This design was run with modified .lib files in place of the original ASAP7 PDK's. Gate delays, capacitances and power were changed (see the excerpt below), so these are not the results of the original ASAP7. The PDK's .lef, .gds and wire RC files are unchanged.

<file path="config.mk">
export PLATFORM = asap7
export DESIGN_NAME = data_memory_arbiter
export DESIGN_NICKNAME = d
export VERILOG_FILES = /design/src/rtl/data_memory_arbiter.sv
export SDC_FILE = /design/constraint.sdc
export NUM_CORES = 1
export LEC_CHECK = 0
export BUFFER_PORTS_ARGS = -buffer_cell BUFx2_ASAP7_75t_R
export CELL_PAD_IN_SITES_DETAIL_PLACEMENT = 1
export CELL_PAD_IN_SITES_GLOBAL_PLACEMENT = 2
export CORE_AREA = 1.5 1.5 17.4 17.6
export CORNER = WC
export DETAILED_ROUTE_END_ITERATION = 16
export DIE_AREA = 0 0 18.9 19.1
export PLACE_DENSITY_LB_ADDON = 0.1
export SKIP_CTS_REPAIR_TIMING = 1
export SYNTH_ARGS = -nofsm -noshare
export SYNTH_HDL_FRONTEND = slang
export SYNTH_SLANG_ARGS = --single-unit
export WC_NLDM_LIB_FILES = /design/modified/asap7sc7p5t_AO_RVT_SS_nldm_211120.lib /design/modified/asap7sc7p5t_INVBUF_RVT_SS_nldm_220122.lib /design/modified/asap7sc7p5t_OA_RVT_SS_nldm_211120.lib /design/modified/asap7sc7p5t_SIMPLE_RVT_SS_nldm_211120.lib /design/modified/asap7sc7p5t_SEQ_RVT_SS_nldm_220123.lib
</file>
<file path="constraint.sdc">
# times in ps, capacitances in fF
create_clock -name clk_i -period 650 [get_ports clk_i]
set_clock_uncertainty 15 [all_clocks]
set_input_delay 130 -clock clk_i [delete_from_list [all_inputs] [get_ports clk_i]]
set_output_delay 130 -clock clk_i [all_outputs]
set_load 1 [all_outputs]
</file>
<file path="src/rtl/data_memory_arbiter.sv">
// Round-robin arbiter sharing the single-port data memory between the processor (0)
// and a secondary bus master (1). One transaction every three cycles: IDLE, ACCESS, RESP.
module data_memory_arbiter #(
    parameter int ADDR_W = 32,
    parameter int DATA_W = 32
) (
    input  logic              clk_i,
    input  logic              rst_i,
    input  logic [1:0]        req_i,
    input  logic [1:0]        we_i,
    input  logic [ADDR_W-1:0] addr0_i,
    input  logic [ADDR_W-1:0] addr1_i,
    input  logic [DATA_W-1:0] wdata0_i,
    input  logic [DATA_W-1:0] wdata1_i,
    output logic [1:0]        gnt_o,
    output logic [1:0]        rvalid_o,
    output logic [DATA_W-1:0] rdata_o,
    output logic              busy_o,
    output logic              mem_write_o,
    output logic [ADDR_W-1:0] mem_address_o,
    output logic [DATA_W-1:0] mem_write_data_o,
    input  logic [DATA_W-1:0] mem_read_data_i
);

    typedef enum logic [1:0] {IDLE, ACCESS, RESP} state_t;

    state_t            state_q;
    logic              prio_q;
    logic              win_q;
    logic              we_q;
    logic              busy_q;
    logic [1:0]        rvalid_q;
    logic [ADDR_W-1:0] addr_q;
    logic [DATA_W-1:0] wdata_q;
    logic [DATA_W-1:0] rdata_q;

    logic              win_d;
    logic [1:0]        gnt_d;

    // Grant is gated by reset so every output reads 0 while reset is held.
    always_comb begin
        win_d = (req_i == 2'b11) ? prio_q : req_i[1];
        gnt_d = 2'b00;
        if (rst_i && state_q == IDLE && req_i != 2'b00)
            gnt_d = win_d ? 2'b10 : 2'b01;
    end

    always_ff @(posedge clk_i or negedge rst_i) begin
        if (!rst_i) begin
            state_q  <= IDLE;
            prio_q   <= 1'b0;
            win_q    <= 1'b0;
            we_q     <= 1'b0;
            busy_q   <= 1'b0;
            rvalid_q <= 2'b00;
            addr_q   <= '0;
            wdata_q  <= '0;
            rdata_q  <= '0;
        end else begin
            case (state_q)
                IDLE: begin
                    if (gnt_d != 2'b00) begin
                        win_q   <= win_d;
                        we_q    <= we_i[win_d];
                        addr_q  <= win_d ? addr1_i : addr0_i;
                        wdata_q <= win_d ? wdata1_i : wdata0_i;
                        busy_q  <= 1'b1;
                        state_q <= ACCESS;
                    end
                end
                ACCESS: begin
                    // Captured for writes too: requester sees the memory's read of that address.
                    rdata_q  <= mem_read_data_i;
                    we_q     <= 1'b0;
                    rvalid_q <= win_q ? 2'b10 : 2'b01;
                    state_q  <= RESP;
                end
                RESP: begin
                    rvalid_q <= 2'b00;
                    prio_q   <= ~win_q;
                    busy_q   <= 1'b0;
                    state_q  <= IDLE;
                end
                default: state_q <= IDLE;
            endcase
        end
    end

    assign gnt_o            = gnt_d;
    assign rvalid_o         = rvalid_q;
    assign rdata_o          = rdata_q;
    assign busy_o           = busy_q;
    assign mem_write_o      = we_q;
    assign mem_address_o    = addr_q;
    assign mem_write_data_o = wdata_q;

endmodule

</file>
<file path="asap7_excerpts/config.mk">
# Some lines of asap7/config.mk
# A value set with ?= is a default, which the design's own settings replace.
export DONT_USE_CELLS          = *x1p*_ASAP7* *xp*_ASAP7*
export DONT_USE_CELLS          += SDF* ICG*
export MIN_ROUTING_LAYER       ?= M2
export MIN_CLK_ROUTING_LAYER   ?= M4
export MAX_ROUTING_LAYER       ?= M7
</file>
<file path="asap7_excerpts/tech.lef">
# Some lines of asap7/lef/asap7_tech_1x_201209.lef
LAYER M1
  TYPE ROUTING ;
  DIRECTION VERTICAL ;
  PITCH 0.036 ;
  WIDTH 0.018 ;
END M1
LAYER M2
  TYPE ROUTING ;
  DIRECTION HORIZONTAL ;
  WIDTH 0.018 ;
  PITCH 0.045 0.036 ;
END M2
LAYER M3
  TYPE ROUTING ;
  DIRECTION VERTICAL ;
  PITCH 0.036 ;
  WIDTH 0.018 ;
END M3
LAYER M4
  TYPE ROUTING ;
  DIRECTION HORIZONTAL ;
  PITCH 0.048 ;
  WIDTH 0.024 ;
END M4
LAYER M5
  TYPE ROUTING ;
  DIRECTION VERTICAL ;
  PITCH 0.048 ;
  WIDTH 0.024 ;
END M5
LAYER M6
  TYPE ROUTING ;
  DIRECTION HORIZONTAL ;
  PITCH 0.064 ;
  WIDTH 0.032 ;
END M6
LAYER M7
  TYPE ROUTING ;
  DIRECTION VERTICAL ;
  PITCH 0.064 ;
  WIDTH 0.032 ;
  TYPE ROUTING ;
  DIRECTION VERTICAL ;
END M7
# Some lines of asap7/lef/asap7sc7p5t_28_R_1x_220121a.lef
SITE asap7sc7p5t
  CLASS CORE ;
  SIZE 0.054 BY 0.270 ;
END asap7sc7p5t
</file>
<file path="asap7_excerpts/setRC.tcl">
# Some lines of asap7/setRC.tcl
# kohm/um and fF/um, for estimates until the routed wires are extracted.
set_layer_rc -layer M2 -resistance 4.62311E-02 -capacitance 1.84542E-01
set_layer_rc -layer M3 -resistance 3.63251E-02 -capacitance 1.53955E-01
set_layer_rc -layer M4 -resistance 2.03083E-02 -capacitance 1.89434E-01
set_layer_rc -layer M5 -resistance 1.93005E-02 -capacitance 1.71593E-01
set_layer_rc -layer M6 -resistance 1.18619E-02 -capacitance 1.76146E-01
set_layer_rc -layer M7 -resistance 1.25311E-02 -capacitance 1.47030E-01
set_wire_rc -signal -resistance 3.23151E-02 -capacitance 1.73323E-01
set_wire_rc -clock -resistance 5.13971E-02 -capacitance 1.44549E-01
</file>
<file path="asap7_excerpts/modified/cells.lib">
/* modified .lib (not the original values) */
/* Excerpt of the modified library that the flow read. Cells: for some kinds of gate, the type with
   the most total area after synthesis (run 1). It also covers part of the worst setup path after
   synthesis (run 1). Delay tables are given for some arcs of that path, cut to the rows and columns
   near its slews and loads. Where several tables fit an arc's edges, the slowest sets its delay;
   tables that set no delay on this path are left out. The other tables are samples, cut to their
   first index points. Units and nominal conditions, the same in each file, are given once. Other
   cells, attributes and tables are omitted. */
/* /design/modified/asap7sc7p5t_AO_RVT_SS_nldm_211120.lib (modified) */
library (asap7sc7p5t_AO_RVT_SS_nldm_211120) {
  delay_model : table_lookup;
  capacitive_load_unit (1,ff);
  leakage_power_unit : "1pW";
  time_unit : "1ps";
  voltage_unit : "1V";
  nom_voltage : 0.63;
  lu_table_template (delay_template_7x7_x1) {
    variable_1 : input_net_transition;
    variable_2 : total_output_net_capacitance;
  }
  power_lut_template (power_template_7x7_x1) {
    variable_1 : input_transition_time;
    variable_2 : total_output_net_capacitance;
  }
  cell (AO222x2_ASAP7_75t_R) {
    area : 0.17496;
    leakage_power () {
      value : 1342.59;
    }
    pin (Y) {
      direction : output;
      function : "(A1 * A2) + (B1 * B2) + (C1 * C2)";
      max_capacitance : 92.16;
      timing () {
        related_pin : "A1";
        timing_sense : positive_unate;
        timing_type : combinational;
        cell_rise (delay_template_7x7_x1) {
          index_1 ("5, 10");
          index_2 ("1.44, 2.88");
          values ( \
            "21.5312, 25.2384", \
            "22.4064, 26.1118" \
          );
        }
      }
      internal_power () {
        related_pin : "C2";
        when : "(!A1 * !A2 * !B1 * !B2 * C1)";
        rise_power (power_template_7x7_x1) {
          index_1 ("5, 10, 20");
          index_2 ("1.44, 2.88");
          values ( \
            "0.10515, 0.108812", \
            "0.104331, 0.108059", \
            "0.102431, 0.106031" \
          );
        }
      }
    }
    pin (A1) {
      direction : input;
      capacitance : 0.429992;
      rise_capacitance : 0.426656;
      fall_capacitance : 0.429992;
    }
    pin (A2) {
      direction : input;
      capacitance : 0.404636;
      rise_capacitance : 0.404636;
      fall_capacitance : 0.40375;
    }
    pin (B1) {
      direction : input;
      capacitance : 0.427381;
      rise_capacitance : 0.423614;
      fall_capacitance : 0.427381;
    }
    pin (B2) {
      direction : input;
      capacitance : 0.391206;
      rise_capacitance : 0.391206;
      fall_capacitance : 0.389695;
    }
    pin (C1) {
      direction : input;
      capacitance : 0.46533;
      rise_capacitance : 0.46533;
      fall_capacitance : 0.464488;
    }
    pin (C2) {
      direction : input;
      capacitance : 0.428466;
      rise_capacitance : 0.428466;
      fall_capacitance : 0.423821;
    }
  }
}
/* /design/modified/asap7sc7p5t_INVBUF_RVT_SS_nldm_220122.lib (modified) */
library (asap7sc7p5t_INVBUF_RVT_SS_nldm_211120) {
  lu_table_template (delay_template_7x7_x1) {
    variable_1 : input_net_transition;
    variable_2 : total_output_net_capacitance;
  }
  power_lut_template (power_template_7x7_x1) {
    variable_1 : input_transition_time;
    variable_2 : total_output_net_capacitance;
  }
  cell (BUFx12f_ASAP7_75t_R) {
    area : 0.26244;
    pin (Y) {
      direction : output;
      function : "A";
      max_capacitance : 368.64;
      timing () {
        related_pin : "A";
        timing_sense : positive_unate;
        timing_type : combinational;
        cell_fall (delay_template_7x7_x1) {
          index_1 ("5, 10, 20, 40, 80");
          index_2 ("5.76, 11.52");
          values ( \
            "22.2703, 25.552", \
            "23.9687, 27.2309", \
            "27.3157, 30.5877", \
            "33.7509, 37.0979", \
            "43.1154, 46.642" \
          );
        }
      }
    }
    pin (A) {
      direction : input;
      capacitance : 2.00173;
      rise_capacitance : 2.00173;
      fall_capacitance : 2.00083;
    }
  }
  cell (BUFx6f_ASAP7_75t_R) {
    area : 0.1458;
    leakage_power () {
      value : 3111.74;
    }
    pin (Y) {
      direction : output;
      function : "A";
      max_capacitance : 184.32;
      internal_power () {
        related_pin : "A";
        rise_power (power_template_7x7_x1) {
          index_1 ("5, 10");
          index_2 ("2.88, 5.76, 11.52");
          values ( \
            "0.279319, 0.291206, 0.302319", \
            "0.276048, 0.287695, 0.29895" \
          );
        }
      }
    }
    pin (A) {
      direction : input;
      capacitance : 1.0297;
      rise_capacitance : 1.0297;
      fall_capacitance : 1.02858;
    }
  }
  cell (INVx1_ASAP7_75t_R) {
    area : 0.04374;
    leakage_power () {
      value : 707.158;
    }
    pin (Y) {
      direction : output;
      function : "!A";
      max_capacitance : 46.08;
      timing () {
        related_pin : "A";
        timing_sense : negative_unate;
        timing_type : combinational;
        cell_rise (delay_template_7x7_x1) {
          index_1 ("5, 10");
          index_2 ("0.72, 1.44, 2.88");
          values ( \
            "5.7629, 8.48151, 13.8496", \
            "6.78919, 9.52656, 14.9008" \
          );
        }
      }
    }
    pin (A) {
      direction : input;
      capacitance : 0.706095;
      rise_capacitance : 0.706095;
      fall_capacitance : 0.705297;
    }
  }
}
/* /design/modified/asap7sc7p5t_OA_RVT_SS_nldm_211120.lib (modified) */
library (asap7sc7p5t_OA_RVT_SS_nldm_211120) {
  lu_table_template (delay_template_7x7_x1) {
    variable_1 : input_net_transition;
    variable_2 : total_output_net_capacitance;
  }
  cell (OA211x2_ASAP7_75t_R) {
    area : 0.11664;
    leakage_power () {
      value : 1234.6;
    }
    pin (Y) {
      direction : output;
      function : "(A1 * B * C) + (A2 * B * C)";
      max_capacitance : 92.16;
      timing () {
        related_pin : "C";
        timing_sense : positive_unate;
        timing_type : combinational;
        when : "(A1 * A2 * B)";
        cell_fall (delay_template_7x7_x1) {
          index_1 ("10, 20");
          index_2 ("2.88, 5.76");
          values ( \
            "39.7977, 46.0056", \
            "41.9252, 48.1025" \
          );
        }
      }
    }
    pin (A1) {
      direction : input;
      capacitance : 0.357489;
      rise_capacitance : 0.355543;
      fall_capacitance : 0.357489;
    }
    pin (A2) {
      direction : input;
      capacitance : 0.380308;
      rise_capacitance : 0.380308;
      fall_capacitance : 0.379953;
    }
    pin (B) {
      direction : input;
      capacitance : 0.288304;
      rise_capacitance : 0.288304;
      fall_capacitance : 0.284349;
    }
    pin (C) {
      direction : input;
      capacitance : 0.296373;
      rise_capacitance : 0.296373;
      fall_capacitance : 0.290933;
    }
  }
}
/* /design/modified/asap7sc7p5t_SIMPLE_RVT_SS_nldm_211120.lib (modified) */
library (asap7sc7p5t_SIMPLE_RVT_SS_nldm_211120) {
  lu_table_template (delay_template_7x7_x1) {
    variable_1 : input_net_transition;
    variable_2 : total_output_net_capacitance;
  }
  cell (AND3x1_ASAP7_75t_R) {
    area : 0.08748;
    leakage_power () {
      value : 1025.3;
    }
    pin (Y) {
      direction : output;
      function : "(A * B * C)";
      max_capacitance : 46.08;
      timing () {
        related_pin : "C";
        timing_sense : positive_unate;
        timing_type : combinational;
        cell_fall (delay_template_7x7_x1) {
          index_1 ("5, 10");
          index_2 ("1.44, 2.88, 5.76");
          values ( \
            "16.5769, 21.2137, 30.1253", \
            "17.6305, 22.2721, 31.1854" \
          );
        }
      }
    }
    pin (A) {
      direction : input;
      capacitance : 0.433448;
      rise_capacitance : 0.432166;
      fall_capacitance : 0.433448;
    }
    pin (B) {
      direction : input;
      capacitance : 0.403795;
      rise_capacitance : 0.403795;
      fall_capacitance : 0.396567;
    }
    pin (C) {
      direction : input;
      capacitance : 0.403171;
      rise_capacitance : 0.403171;
      fall_capacitance : 0.394547;
    }
  }
  cell (MAJx2_ASAP7_75t_R) {
    area : 0.13122;
    leakage_power () {
      value : 1910.36;
    }
    pin (Y) {
      direction : output;
      function : "(A * B) + (A * C) + (B * C)";
      max_capacitance : 92.16;
      timing () {
        related_pin : "A";
        timing_sense : positive_unate;
        timing_type : combinational;
        cell_rise (delay_template_7x7_x1) {
          index_1 ("5, 10");
          index_2 ("1.44, 2.88, 5.76");
          values ( \
            "30.1245, 35.7195, 45.4085", \
            "31.5736, 37.1531, 46.8538" \
          );
        }
      }
    }
    pin (A) {
      direction : input;
      capacitance : 0.667056;
      rise_capacitance : 0.666713;
      fall_capacitance : 0.667056;
    }
    pin (B) {
      direction : input;
      capacitance : 1.25548;
      rise_capacitance : 1.2454;
      fall_capacitance : 1.25548;
    }
    pin (C) {
      direction : input;
      capacitance : 1.05915;
      rise_capacitance : 1.05915;
      fall_capacitance : 1.0571;
    }
  }
  cell (NAND2x1_ASAP7_75t_R) {
    area : 0.08748;
    leakage_power () {
      value : 611.94;
    }
    pin (Y) {
      direction : output;
      function : "(!A) + (!B)";
      max_capacitance : 46.08;
      timing () {
        related_pin : "A";
        timing_sense : negative_unate;
        timing_type : combinational;
        cell_rise (delay_template_7x7_x1) {
          index_1 ("5, 10");
          index_2 ("0.72, 1.44, 2.88");
          values ( \
            "14.3414, 18.8888, 27.7922", \
            "15.9167, 20.5032, 29.4434" \
          );
        }
      }
    }
    pin (A) {
      direction : input;
      capacitance : 0.850907;
      rise_capacitance : 0.850907;
      fall_capacitance : 0.821026;
    }
    pin (B) {
      direction : input;
      capacitance : 0.850488;
      rise_capacitance : 0.850404;
      fall_capacitance : 0.850488;
    }
  }
  cell (NOR2x1_ASAP7_75t_R) {
    area : 0.08748;
    leakage_power () {
      value : 1311.95;
    }
    pin (Y) {
      direction : output;
      function : "(!A * !B)";
      max_capacitance : 46.08;
      timing () {
        related_pin : "A";
        timing_sense : negative_unate;
        timing_type : combinational;
        cell_rise (delay_template_7x7_x1) {
          index_1 ("5, 10");
          index_2 ("0.72, 1.44");
          values ( \
            "8.08793, 10.785", \
            "9.03454, 11.7516" \
          );
        }
      }
    }
    pin (A) {
      direction : input;
      capacitance : 0.855587;
      rise_capacitance : 0.830914;
      fall_capacitance : 0.855587;
    }
    pin (B) {
      direction : input;
      capacitance : 0.869645;
      rise_capacitance : 0.869645;
      fall_capacitance : 0.868077;
    }
  }
  cell (OR2x2_ASAP7_75t_R) {
    area : 0.08748;
    leakage_power () {
      value : 956.179;
    }
    pin (Y) {
      direction : output;
      function : "(A) + (B)";
      max_capacitance : 92.16;
      timing () {
        related_pin : "A";
        timing_sense : positive_unate;
        timing_type : combinational;
        cell_rise (delay_template_7x7_x1) {
          index_1 ("5, 10");
          index_2 ("1.44, 2.88, 5.76");
          values ( \
            "18.2882, 22.0082, 28.7411", \
            "19.6084, 23.3249, 30.079" \
          );
        }
      }
    }
    pin (A) {
      direction : input;
      capacitance : 0.373697;
      rise_capacitance : 0.367068;
      fall_capacitance : 0.373697;
    }
    pin (B) {
      direction : input;
      capacitance : 0.384589;
      rise_capacitance : 0.384589;
      fall_capacitance : 0.383794;
    }
  }
  cell (TIEHIx1_ASAP7_75t_R) {
    area : 0.04374;
    leakage_power () {
      value : 0.789964;
    }
    pin (H) {
      direction : output;
      function : "1";
    }
  }
}
/* /design/modified/asap7sc7p5t_SEQ_RVT_SS_nldm_220123.lib (modified) */
library (asap7sc7p5t_SEQ_RVT_SS_nldm_220123) {
  lu_table_template (delay_template_7x7) {
    variable_1 : input_net_transition;
    variable_2 : total_output_net_capacitance;
  }
  power_lut_template (passive_power_template_7x1) {
    variable_1 : input_transition_time;
  }
  cell (DFFASRHQNx1_ASAP7_75t_R) {
    area : 0.37908;
    leakage_power () {
      value : 1842.02;
    }
    pin (QN) {
      direction : output;
      function : "IQN";
      max_capacitance : 46.08;
      timing () {
        related_pin : "CLK";
        timing_sense : non_unate;
        timing_type : rising_edge;
        cell_rise (delay_template_7x7) {
          index_1 ("5, 10");
          index_2 ("0.72, 1.44, 2.88");
          values ( \
            "76.9193, 85.2127, 98.9649", \
            "78.7982, 87.1066, 100.855" \
          );
        }
      }
    }
    pin (CLK) {
      direction : input;
      capacitance : 0.520778;
      rise_capacitance : 0.520778;
      fall_capacitance : 0.520075;
      internal_power () {
        when : "(!D * !RESETN * !SETN * !QN)";
        rise_power (passive_power_template_7x1) {
          index_1 ("5, 10");
          values ( \
            "0.233495, 0.231766" \
          );
        }
      }
    }
    pin (D) {
      direction : input;
      capacitance : 0.633373;
      rise_capacitance : 0.633373;
      fall_capacitance : 0.626032;
    }
    pin (RESETN) {
      direction : input;
      capacitance : 0.84483;
      rise_capacitance : 0.84483;
      fall_capacitance : 0.841279;
    }
    pin (SETN) {
      direction : input;
      capacitance : 1.23169;
      rise_capacitance : 1.23169;
      fall_capacitance : 1.23108;
    }
    ff (IQN,IQNN) {
      clear : "!SETN";
      clocked_on : "CLK";
      next_state : "!D";
      preset : "!RESETN";
    }
  }
}
</file>
# results with the modified .lib
=== Word level (Yosys, flattened, before mapping) ===
Index checks and enable logic that the tools add are counted.

* $lt $le $gt $ge: 1
* Equal/unequal tests: 4
* Reduce and logical (&&, ||, !) cells: 11
* Bitwise operators: 1
* Muxes and demuxes: 15

{| class="wikitable"
|+ Operators with widths
! operator !! number
|-
| $mux 32 || 2
|-
| $reduce_bool 2->1 || 5
|-
| $mux 2 || 4
|-
| $pmux 2 s2 || 2
|-
| $reduce_and 2->1 || 3
|-
| $mux 1 || 5
|-
| $eq 2x2->1 const B || 2
|-
| $pmux 1 s2 || 2
|-
| $eq 2x1->1 const B || 1
|-
| $logic_and 1x1->1 || 2
|-
| $logic_not 2->1 || 1
|-
| $lt 1x2->1 const B || 1
|-
| $ne 2x1->1 const B || 1
|-
| $not 1->1 || 1
|}

* Logic and storage cells: 41
* Bits of input ports: 166
* Bits in registers: 104

=== Depth between registers and ports, before layout ===
Gate-level depths: netlist (run 1).

* Depth in word-level cells: 7
* Gate-level depth with buffers: 6
* Depth with buffers taken out: 4

=== Least setup slack after synthesis (run 1) ===
OpenSTA, ideal clock, no wires.

* Kind: in2out
* From: input rst_i
* To: output gnt_o[1]
* Data arrival time: 239.5 ps
* Path slack: 265.5 ps
* Buffers on the path: 2
* Stages on the path: 4
* Path through: AND3x1 -> OA211x2 -> BUFx12f -> BUFx12f

* Longest elaborated chain between the ends: 3

{| class="wikitable"
|+ Ends and longest elaborated chain
! what !! RTL line !! source
|-
| start: declaration || 8 || <nowiki>input logic rst_i,</nowiki>
|-
| $logic_and 1x1->1 (2 in a row) || 44 || <nowiki>if (rst_i && state_q == IDLE && req_i != 2'b00)</nowiki>
|-
| $mux 2 || 44 ||
|-
| end: declaration || 15 || <nowiki>output logic [1:0] gnt_o,</nowiki>
|}

Every way passes these cells.

=== Worst setup path after layout (run 1) ===
* From: register state_q[0]
* To: output gnt_o[1]

* Longest elaborated chain between the ends: 4

{| class="wikitable"
|+ Ends and longest elaborated chain
! what !! RTL line !! source
|-
| start: declaration || 27 || <nowiki>state_t state_q;</nowiki>
|-
| start signal: assignment || 50 || <nowiki>state_q <= IDLE;</nowiki>
|-
| start signal: assignment || 68 || <nowiki>state_q <= ACCESS;</nowiki>
|-
| start signal: assignment || 76 || <nowiki>state_q <= RESP;</nowiki>
|-
| $logic_not 2->1 || 44 ||
|-
| $logic_and 1x1->1 (2 in a row) || 44 ||
|-
| $mux 2 || 44 ||
|}

Every way passes these cells.

=== Use of the excerpt's cells after synthesis (run 1) ===
{| class="wikitable"
|+ Cells by type
! cell !! number !! area (um^2)
|-
| DFFASRHQNx1 || 104 || 39.424
|-
| AO222x2 || 64 || 11.197
|-
| BUFx6f || 43 || 6.269
|-
| INVx1 || 107 || 4.680
|-
| AND3x1 || 33 || 2.887
|-
| BUFx12f || 4 || 1.050
|-
| OA211x2 || 3 || 0.350
|-
| NAND2x1 || 2 || 0.175
|-
| MAJx2 || 1 || 0.131
|-
| NOR2x1 || 1 || 0.087
|-
| OR2x2 || 1 || 0.087
|-
| TIEHIx1 || 1 || 0.044
|-
| other types (11) || 93 || 7.757
|-
| total || 457 || 74.139
|}

=== Worst setup path after synthesis (run 1), arc by arc ===
OpenSTA, ideal clock, no wires.

* Kind: in2out
* Arrival at the input port: 130.0 ps

{| class="wikitable"
|+ Arc by arc
! cell !! arc !! edge in and out !! input slew (ps) !! load capacitance (fF) !! cell delay (ps)
|-
| AND3x1 || C->Y || fall->fall || 0.0 || 1.50 || 15.7
|-
| OA211x2 || C->Y || fall->fall || 13.4 || 2.93 || 40.6
|-
| BUFx12f || A->Y || fall->fall || 20.3 || 7.65 || 28.5
|-
| BUFx12f || A->Y || fall->fall || 13.6 || 4.83 || 24.7
|}

* Data arrival time: 239.5 ps
* Data required time: 505.0 ps
* Path slack: 265.5 ps

# results with the modified .lib
==> results of run 1 <==
metrics by stage:
step	utilization, %	total power [µW]
2_1_floorplan	-	370.5
3_3_place_gp	36.07	392.6
3_5_place_dp	36.07	394.1
4_1_cts	37.13	495.7
5_1_grt	37.13	511.1
6_report	37.13	488.5
layout by cell type (no fill, tap or decap):
master / n
BUFx2: 266
BUFx5: 1
OR3x1: 1
AND3x1: 33
OAI21x1: 2
BUFx4: 9
AO221x1: 1
OA21x2: 1
DFFASRHQNx1: 104
NAND2x1: 2
BUFx24: 4
AOI21x1: 2
AOI211x1: 1
INVx1: 107
MAJx2: 1
AND2x2: 1
TIEHIx1: 104
AO222x2: 64
OR2x2: 1
BUFx6f: 2
AO32x1: 1
OA211x2: 3
AO21x1: 32
NOR2x1: 1
BUFx3: 5
power breakdown:
group | internal (µW) | switching (µW)
Combinational | 74.9 | 83.2
Sequential | 211 | 16.3
Clock | 48.3 | 54.1
sequential cells by signal (all words and copies together) (netlist names):
signal	flops
win_q	1
mem_write_o	1
prio_q	1
busy_o	1
rvalid_o	2
mem_write_data_o	32
rdata_o	32
state_q	2
mem_address_o	32
kinds of logic (layout without fill, tap and decap cells):
| logic type | Yosys count | count (layout) | share of synthesized area (%) |
|---|---|---|---|
| AND/OR/NAND/NOR | 39 | 39 | 4.602 |
| AO/OA/AOI/OAI | 107 | 107 | 20.71 |
| adder cells (fa/ha/maj) | 1 | 1 | 0.1770 |
| other | 1 | 104 | 0.05900 |
| buffers and inverters | 205 | 394 | 21.28 |
| flip-flops | 104 | 104 | 53.18 |
worst paths after layout:
| kind | start | to | cells past startpoint |
|---|---|---|---|
| setup / recovery | state_q[0]$_DFFE_PN0P_ | gnt_o[1] | 3 |
| hold / removal | rst_i | mem_write_data_o[24]$_DFFE_PN0P_ | 1 |
| setup reg to reg | state_q[0]$_DFFE_PN0P_ | rdata_o[7]$_DFFE_PN0P_ | 4 |
| hold reg to reg | busy_o$_DFFE_PN0P_ | busy_o$_DFFE_PN0P_ | 1 |
| max in group asynchronous | rst_i | mem_address_o[18]$_DFFE_PN0P_ | 2 |
| min in group clk_i | addr1_i[15] | mem_address_o[15]$_DFFE_PN0P_ | 2 |
cell type report:
cell class	count	share of cell area (%)
Sequential cell	104	41.99
Timing Repair Buffer	274	21.55
Multi-Input combinational cell	147	20.12
Inverter	107	4.984
Tie cell	104	4.845
Tap cell	118	3.665
Clock buffer	13	2.842
routing by layer:
metal | vias to the layer above | track usage (%)
M2 | 3072 | 15.36
M1 | 1983 | -
M5 | 2 | 5.169
M7 | - | 0
M4 | 178 | 3.394
M6 | 0 | 0
M3 | 429 | 12.20
critical path: cells and delay by family, from the launching register on:
kind            cells  cell delay, ps
simple gates        1              30
compound gates      1              37
flops               1             134
buf+inv             1              30
Yosys cell counts:
cell type | number | share of area, %
AO21x1 | 32 | 3.8
DFFASRHQNx1 | 104 | 53
INVx1 | 107 | 6.3
TIEHIx1 | 1 | 0.059
AOI211x1 | 1 | 0.24
AO32x1 | 1 | 0.16
OR3x1 | 1 | 0.12
NOR2x1 | 1 | 0.12
BUFx2 | 47 | 4.6
BUFx12f | 4 | 1.4
AND3x1 | 33 | 3.9
OA21x2 | 1 | 0.14
BUFx6f | 43 | 8.5
MAJx2 | 1 | 0.18
OAI21x1 | 2 | 0.31
BUFx3 | 4 | 0.47
AND2x2 | 1 | 0.12
AOI21x1 | 2 | 0.31
OR2x2 | 1 | 0.12
AO222x2 | 64 | 15
OA211x2 | 3 | 0.47
AO221x1 | 1 | 0.20
NAND2x1 | 2 | 0.24
==> flow_metrics.tcl, run 1 <==
set metrics [dict create \
    status "finished clean" \
    die_w_um 18.90 \
    end_kind "output pin" \
    nets 913 \
    placed_area_um2 91.23 \
    cts.sinks 104 \
    layout_min_cycle_time_ps 467.8 \
    synthCells 457 \
    wl_m2_um 822 \
    insertion_delay_ps 91 \
    grt_overflow 0 \
    clock.fmax_mhz 2138 \
    multi_input_area_um2 18.90 \
    initial_utilization_pct 29.31 \
    cts_tree "built" \
    vias 5664 \
    wl_mm 2.197 \
    ant_nets 0 \
    startpoint_type "flop" \
    cts_htree_levels 3 \
    num_rows 59 \
    clockBufferDepth 2 \
    fin_ws_ps 182.2 \
    power_density_nw_per_um2 5202 \
    seqCellArea_um2 39.42 \
    dpl.cell_count 854 \
    routed-wl-m4_um 238 \
    remaining_drc_errors 0 \
    gp_congestion 0.5472 \
    r2r_slack_ps 244 \
    slowest_delay_ps 134 \
    worst_slew_pin_slew_ps 203.4 \
    pin_count 268 \
    avgSynthCellArea_um2 0.1622 \
    setup_violations 0 \
    critPathKind "reg2out" \
    crit_chain "AND3x1 > OA211x2 > BUFx2" \
    track_usage_pct 7.222 \
    post-route-cell-area_um2 93.90 \
    cp.arrival_ps 323 \
    core-area_um2 252.9 \
    p_leak_uw 0.4510 \
    first_pass_iters 4 \
    finalNonFillerCells 867 \
    diodes 0 \
    routed_via_density 6.533 \
    drtIter0Drc 95 \
    maxSlewHeadroom_pct 36.45 \
    post-route-period-util_pct 71.97 \
    cts_root_buf "BUFx4" \
    chipHeight_um 19.10 \
    irDropWorstVdd_mv 1.519 \
    hold_viol 0 \
    ys_seq_area_share_pct 53.18 \
    synth_seq_cells 104 \
    max_cap_violations 0 \
    layout-drive-gt1-share_pct 47.80 \
    whs_ps 15.74 \
    io_buffer_count 267 \
    hpwl_mm 1.670 \
    cts-buffers-inserted 9 \
    fillCellCount 1549 \
    clk_pin_slew_ps 48 \
    yosys_warnings 1 \
    grt_setup_unrepaired "false" \
    first_global_vias 5383 \
    die-area_um2 361.0 \
    synth_area_um2 74.14 \
    critPathMaxFanout 6 \
    syn_to_final_growth_pct 26.65 \
    tns_ps 0 \
    grt_pass1_wl_mm 3.261 \
    maxSlewViolCount 0 \
    routedWlPerCell_um 2.534 \
    yosysUniqueCellTypes 23 \
    wl_m3_um 882 \
    pre_cts_slack_ps 194.0 \
    cp_data_required_time_ps 505 \
    hp-class "in2async" \
    grt_start_max_net_pins 67 \
    critPathSlowestCell "DFFASRHQNx1" \
]
(Power assumes the default switching activity.)
==> inputs of run 2 (changes only) <==
CORE_AREA = 1.5 1.5 17.9 18.1   (was 1.5 1.5 17.4 17.6)
DIE_AREA = 0 0 19.4 19.6   (was 0 0 18.9 19.1)
clock period = 370 ps   (was 650 ps; I/O delays follow)
# results with the modified .lib
==> run 2 against run 1 <==
Net effect: the run now ends with negative hold slack, negative setup slack unresolved; power grew 83%; combinational power grew 110%; hold slack lost 36 ps; final cell count grew 22%; routed wire length grew 9.6%; global-route usage shrank 0.32 points; sequential power grew 75%; die area grew 5.3%; worst setup slack lost 190 ps; via count grew 15%.
==> flow_metrics.tcl, run 2 (synthesis gave the netlist of run 1 again) <==
set metrics [dict create \
    first_global_vias 5449 \
    routed_via_density 6.151 \
    num_rows 61 \
    power_density_nw_per_um2 8310 \
    diodes 0 \
    hold_viol 37 \
    remaining_drc_errors 0 \
    fillCellCount 1758 \
    post-route-cell-area_um2 107.7 \
    grt_start_max_net_pins 54 \
    tns_ps -8.699 \
    hp-class "in2reg" \
    critPathSlowestCell "DFFASRHQNx1" \
    topRoutingLayerUsed "M5" \
    chipHeight_um 19.60 \
    hpwl_mm 1.744 \
    clockBufferDepth 2 \
    wl_mm 2.408 \
    crit_chain "AND3x2 > OA211x2 > BUFx6f" \
    cts.sinks 104 \
    grt_setup_unrepaired "true" \
    wl_m2_um 848 \
    max_cap_violations 0 \
    clock.fmax_mhz 2667 \
    cts_root_buf "BUFx4" \
    final_util_pct 39.96 \
    critPathMaxFanout 3 \
    violations "negative hold slack, negative setup slack" \
    io_buffer_count 267 \
    ant_nets 0 \
    fin_ws_ps -4.901 \
    grt_overflow 0 \
    post-route-period-util_pct 101.3 \
    routedWlPerCell_um 2.272 \
    drtIter0Drc 119 \
    nets 1100 \
    initial_utilization_pct 27.51 \
    cts-buffers-inserted 9 \
    vias 6520 \
    finalNonFillerCells 1060 \
    core-area_um2 269.5 \
    worst_slew_pin_slew_ps 177.3 \
    irDropWorstVdd_mv 2.928 \
    setup_violations 2 \
    clk_pin_slew_ps 46 \
    maxSlewHeadroom_pct 44.60 \
    cp_data_required_time_ps 281 \
    cp.arrival_ps 286 \
    status "finished, violations left" \
    first_pass_iters 4 \
    end_kind "output pin" \
    die-area_um2 380.2 \
    finalPower_uw 894.7 \
    slowest_delay_ps 103 \
    syn_to_final_growth_pct 45.23 \
    r2r_slack_ps 34 \
    grt_pass1_wl_mm 3.286 \
    layout-drive-gt1-share_pct 58.42 \
    startpoint_type "flop" \
    layout_min_cycle_time_ps 374.9 \
    final_cell_mix "BUFx2 (442), INVx1 (107), DFFASRHQNx1 (104), TIEHIx1 (104), AO222x2 (64)" \
    gp_congestion 0.5261 \
    maxSlewViolCount 0 \
    routed-wl-m4_um 273 \
    whs_ps -20.05 \
    placed_area_um2 92.19 \
    pin_count 268 \
    cts_htree_levels 3 \
    track_usage_pct 6.901 \
    p_leak_uw 0.5622 \
    dpl.cell_count 865 \
    insertion_delay_ps 92 \
    die_w_um 19.40 \
    final_common_cell "BUFx2" \
    wl_m3_mm 1.058 \
    cts_tree "built" \
    critPathKind "reg2out" \
]
## run 2: layer usage
metal,track usage [%],up-vias
M1,-,2359
M2,14.40,3508
M3,11.89,480
M4,4.037,173
M5,4.134,0
M6,0,0
M7,0,-
## run 2: final cells by class
type	instances	area, µm²	share of cell area, %
clock buffers	12	1.910	1.774
clock inverters	3	0.2624	0.2437
repair buffers	461	34.38	31.93
inverters	107	4.680	4.347
tie cells	104	4.549	4.225
multi-input cells	147	18.91	17.56
flip-flops and latches	104	39.42	36.61
well taps	122	3.558	3.304
## run 2: final timing paths
check,from,end,cells past startpoint
setup / recovery,state_q[0]$_DFFE_PN0P_,gnt_o[0],3
hold / removal,addr1_i[28],mem_address_o[28]$_DFFE_PN0P_,2
setup reg to reg,state_q[0]$_DFFE_PN0P_,rdata_o[8]$_DFFE_PN0P_,6
hold reg to reg,busy_o$_DFFE_PN0P_,busy_o$_DFFE_PN0P_,1
max in group asynchronous,rst_i,mem_address_o[2]$_DFFE_PN0P_,3
min in group asynchronous,rst_i,state_q[1]$_DFFE_PN0P_,2
## run 2: critical path: cells and delay by family, from the launching register on
kind | cells | cell delay, ps
AOI/OAI and AO/OA | 1 | 38
DFF | 1 | 103
and+or+nand+nor | 1 | 25
buffers and inverters | 1 | 26
## run 2: through the flow
| stage | setup WS, ps | hold slack (ps) |
|---|---|---|
| 3_3_place_gp | 66.21 | 62.13 |
| 5_1_grt | -18.93 | -27.76 |
| 6_report | -4.901 | -20.05 |
| 2_1_floorplan | 49.07 | 30.19 |
| 3_5_place_dp | 64.95 | 63.29 |
| 4_1_cts | -16.29 | -27.19 |
## run 2: power breakdown
| part | internal [µW] | switching, µW | total, µW | leakage, µW |
|---|---|---|---|---|
| combinational | 168 | 165 | 334 | 0.427 |
| clock | 61.0 | 99.8 | 161 | 0.0245 |
| sequential | 371 | 28.6 | 400 | 0.111 |
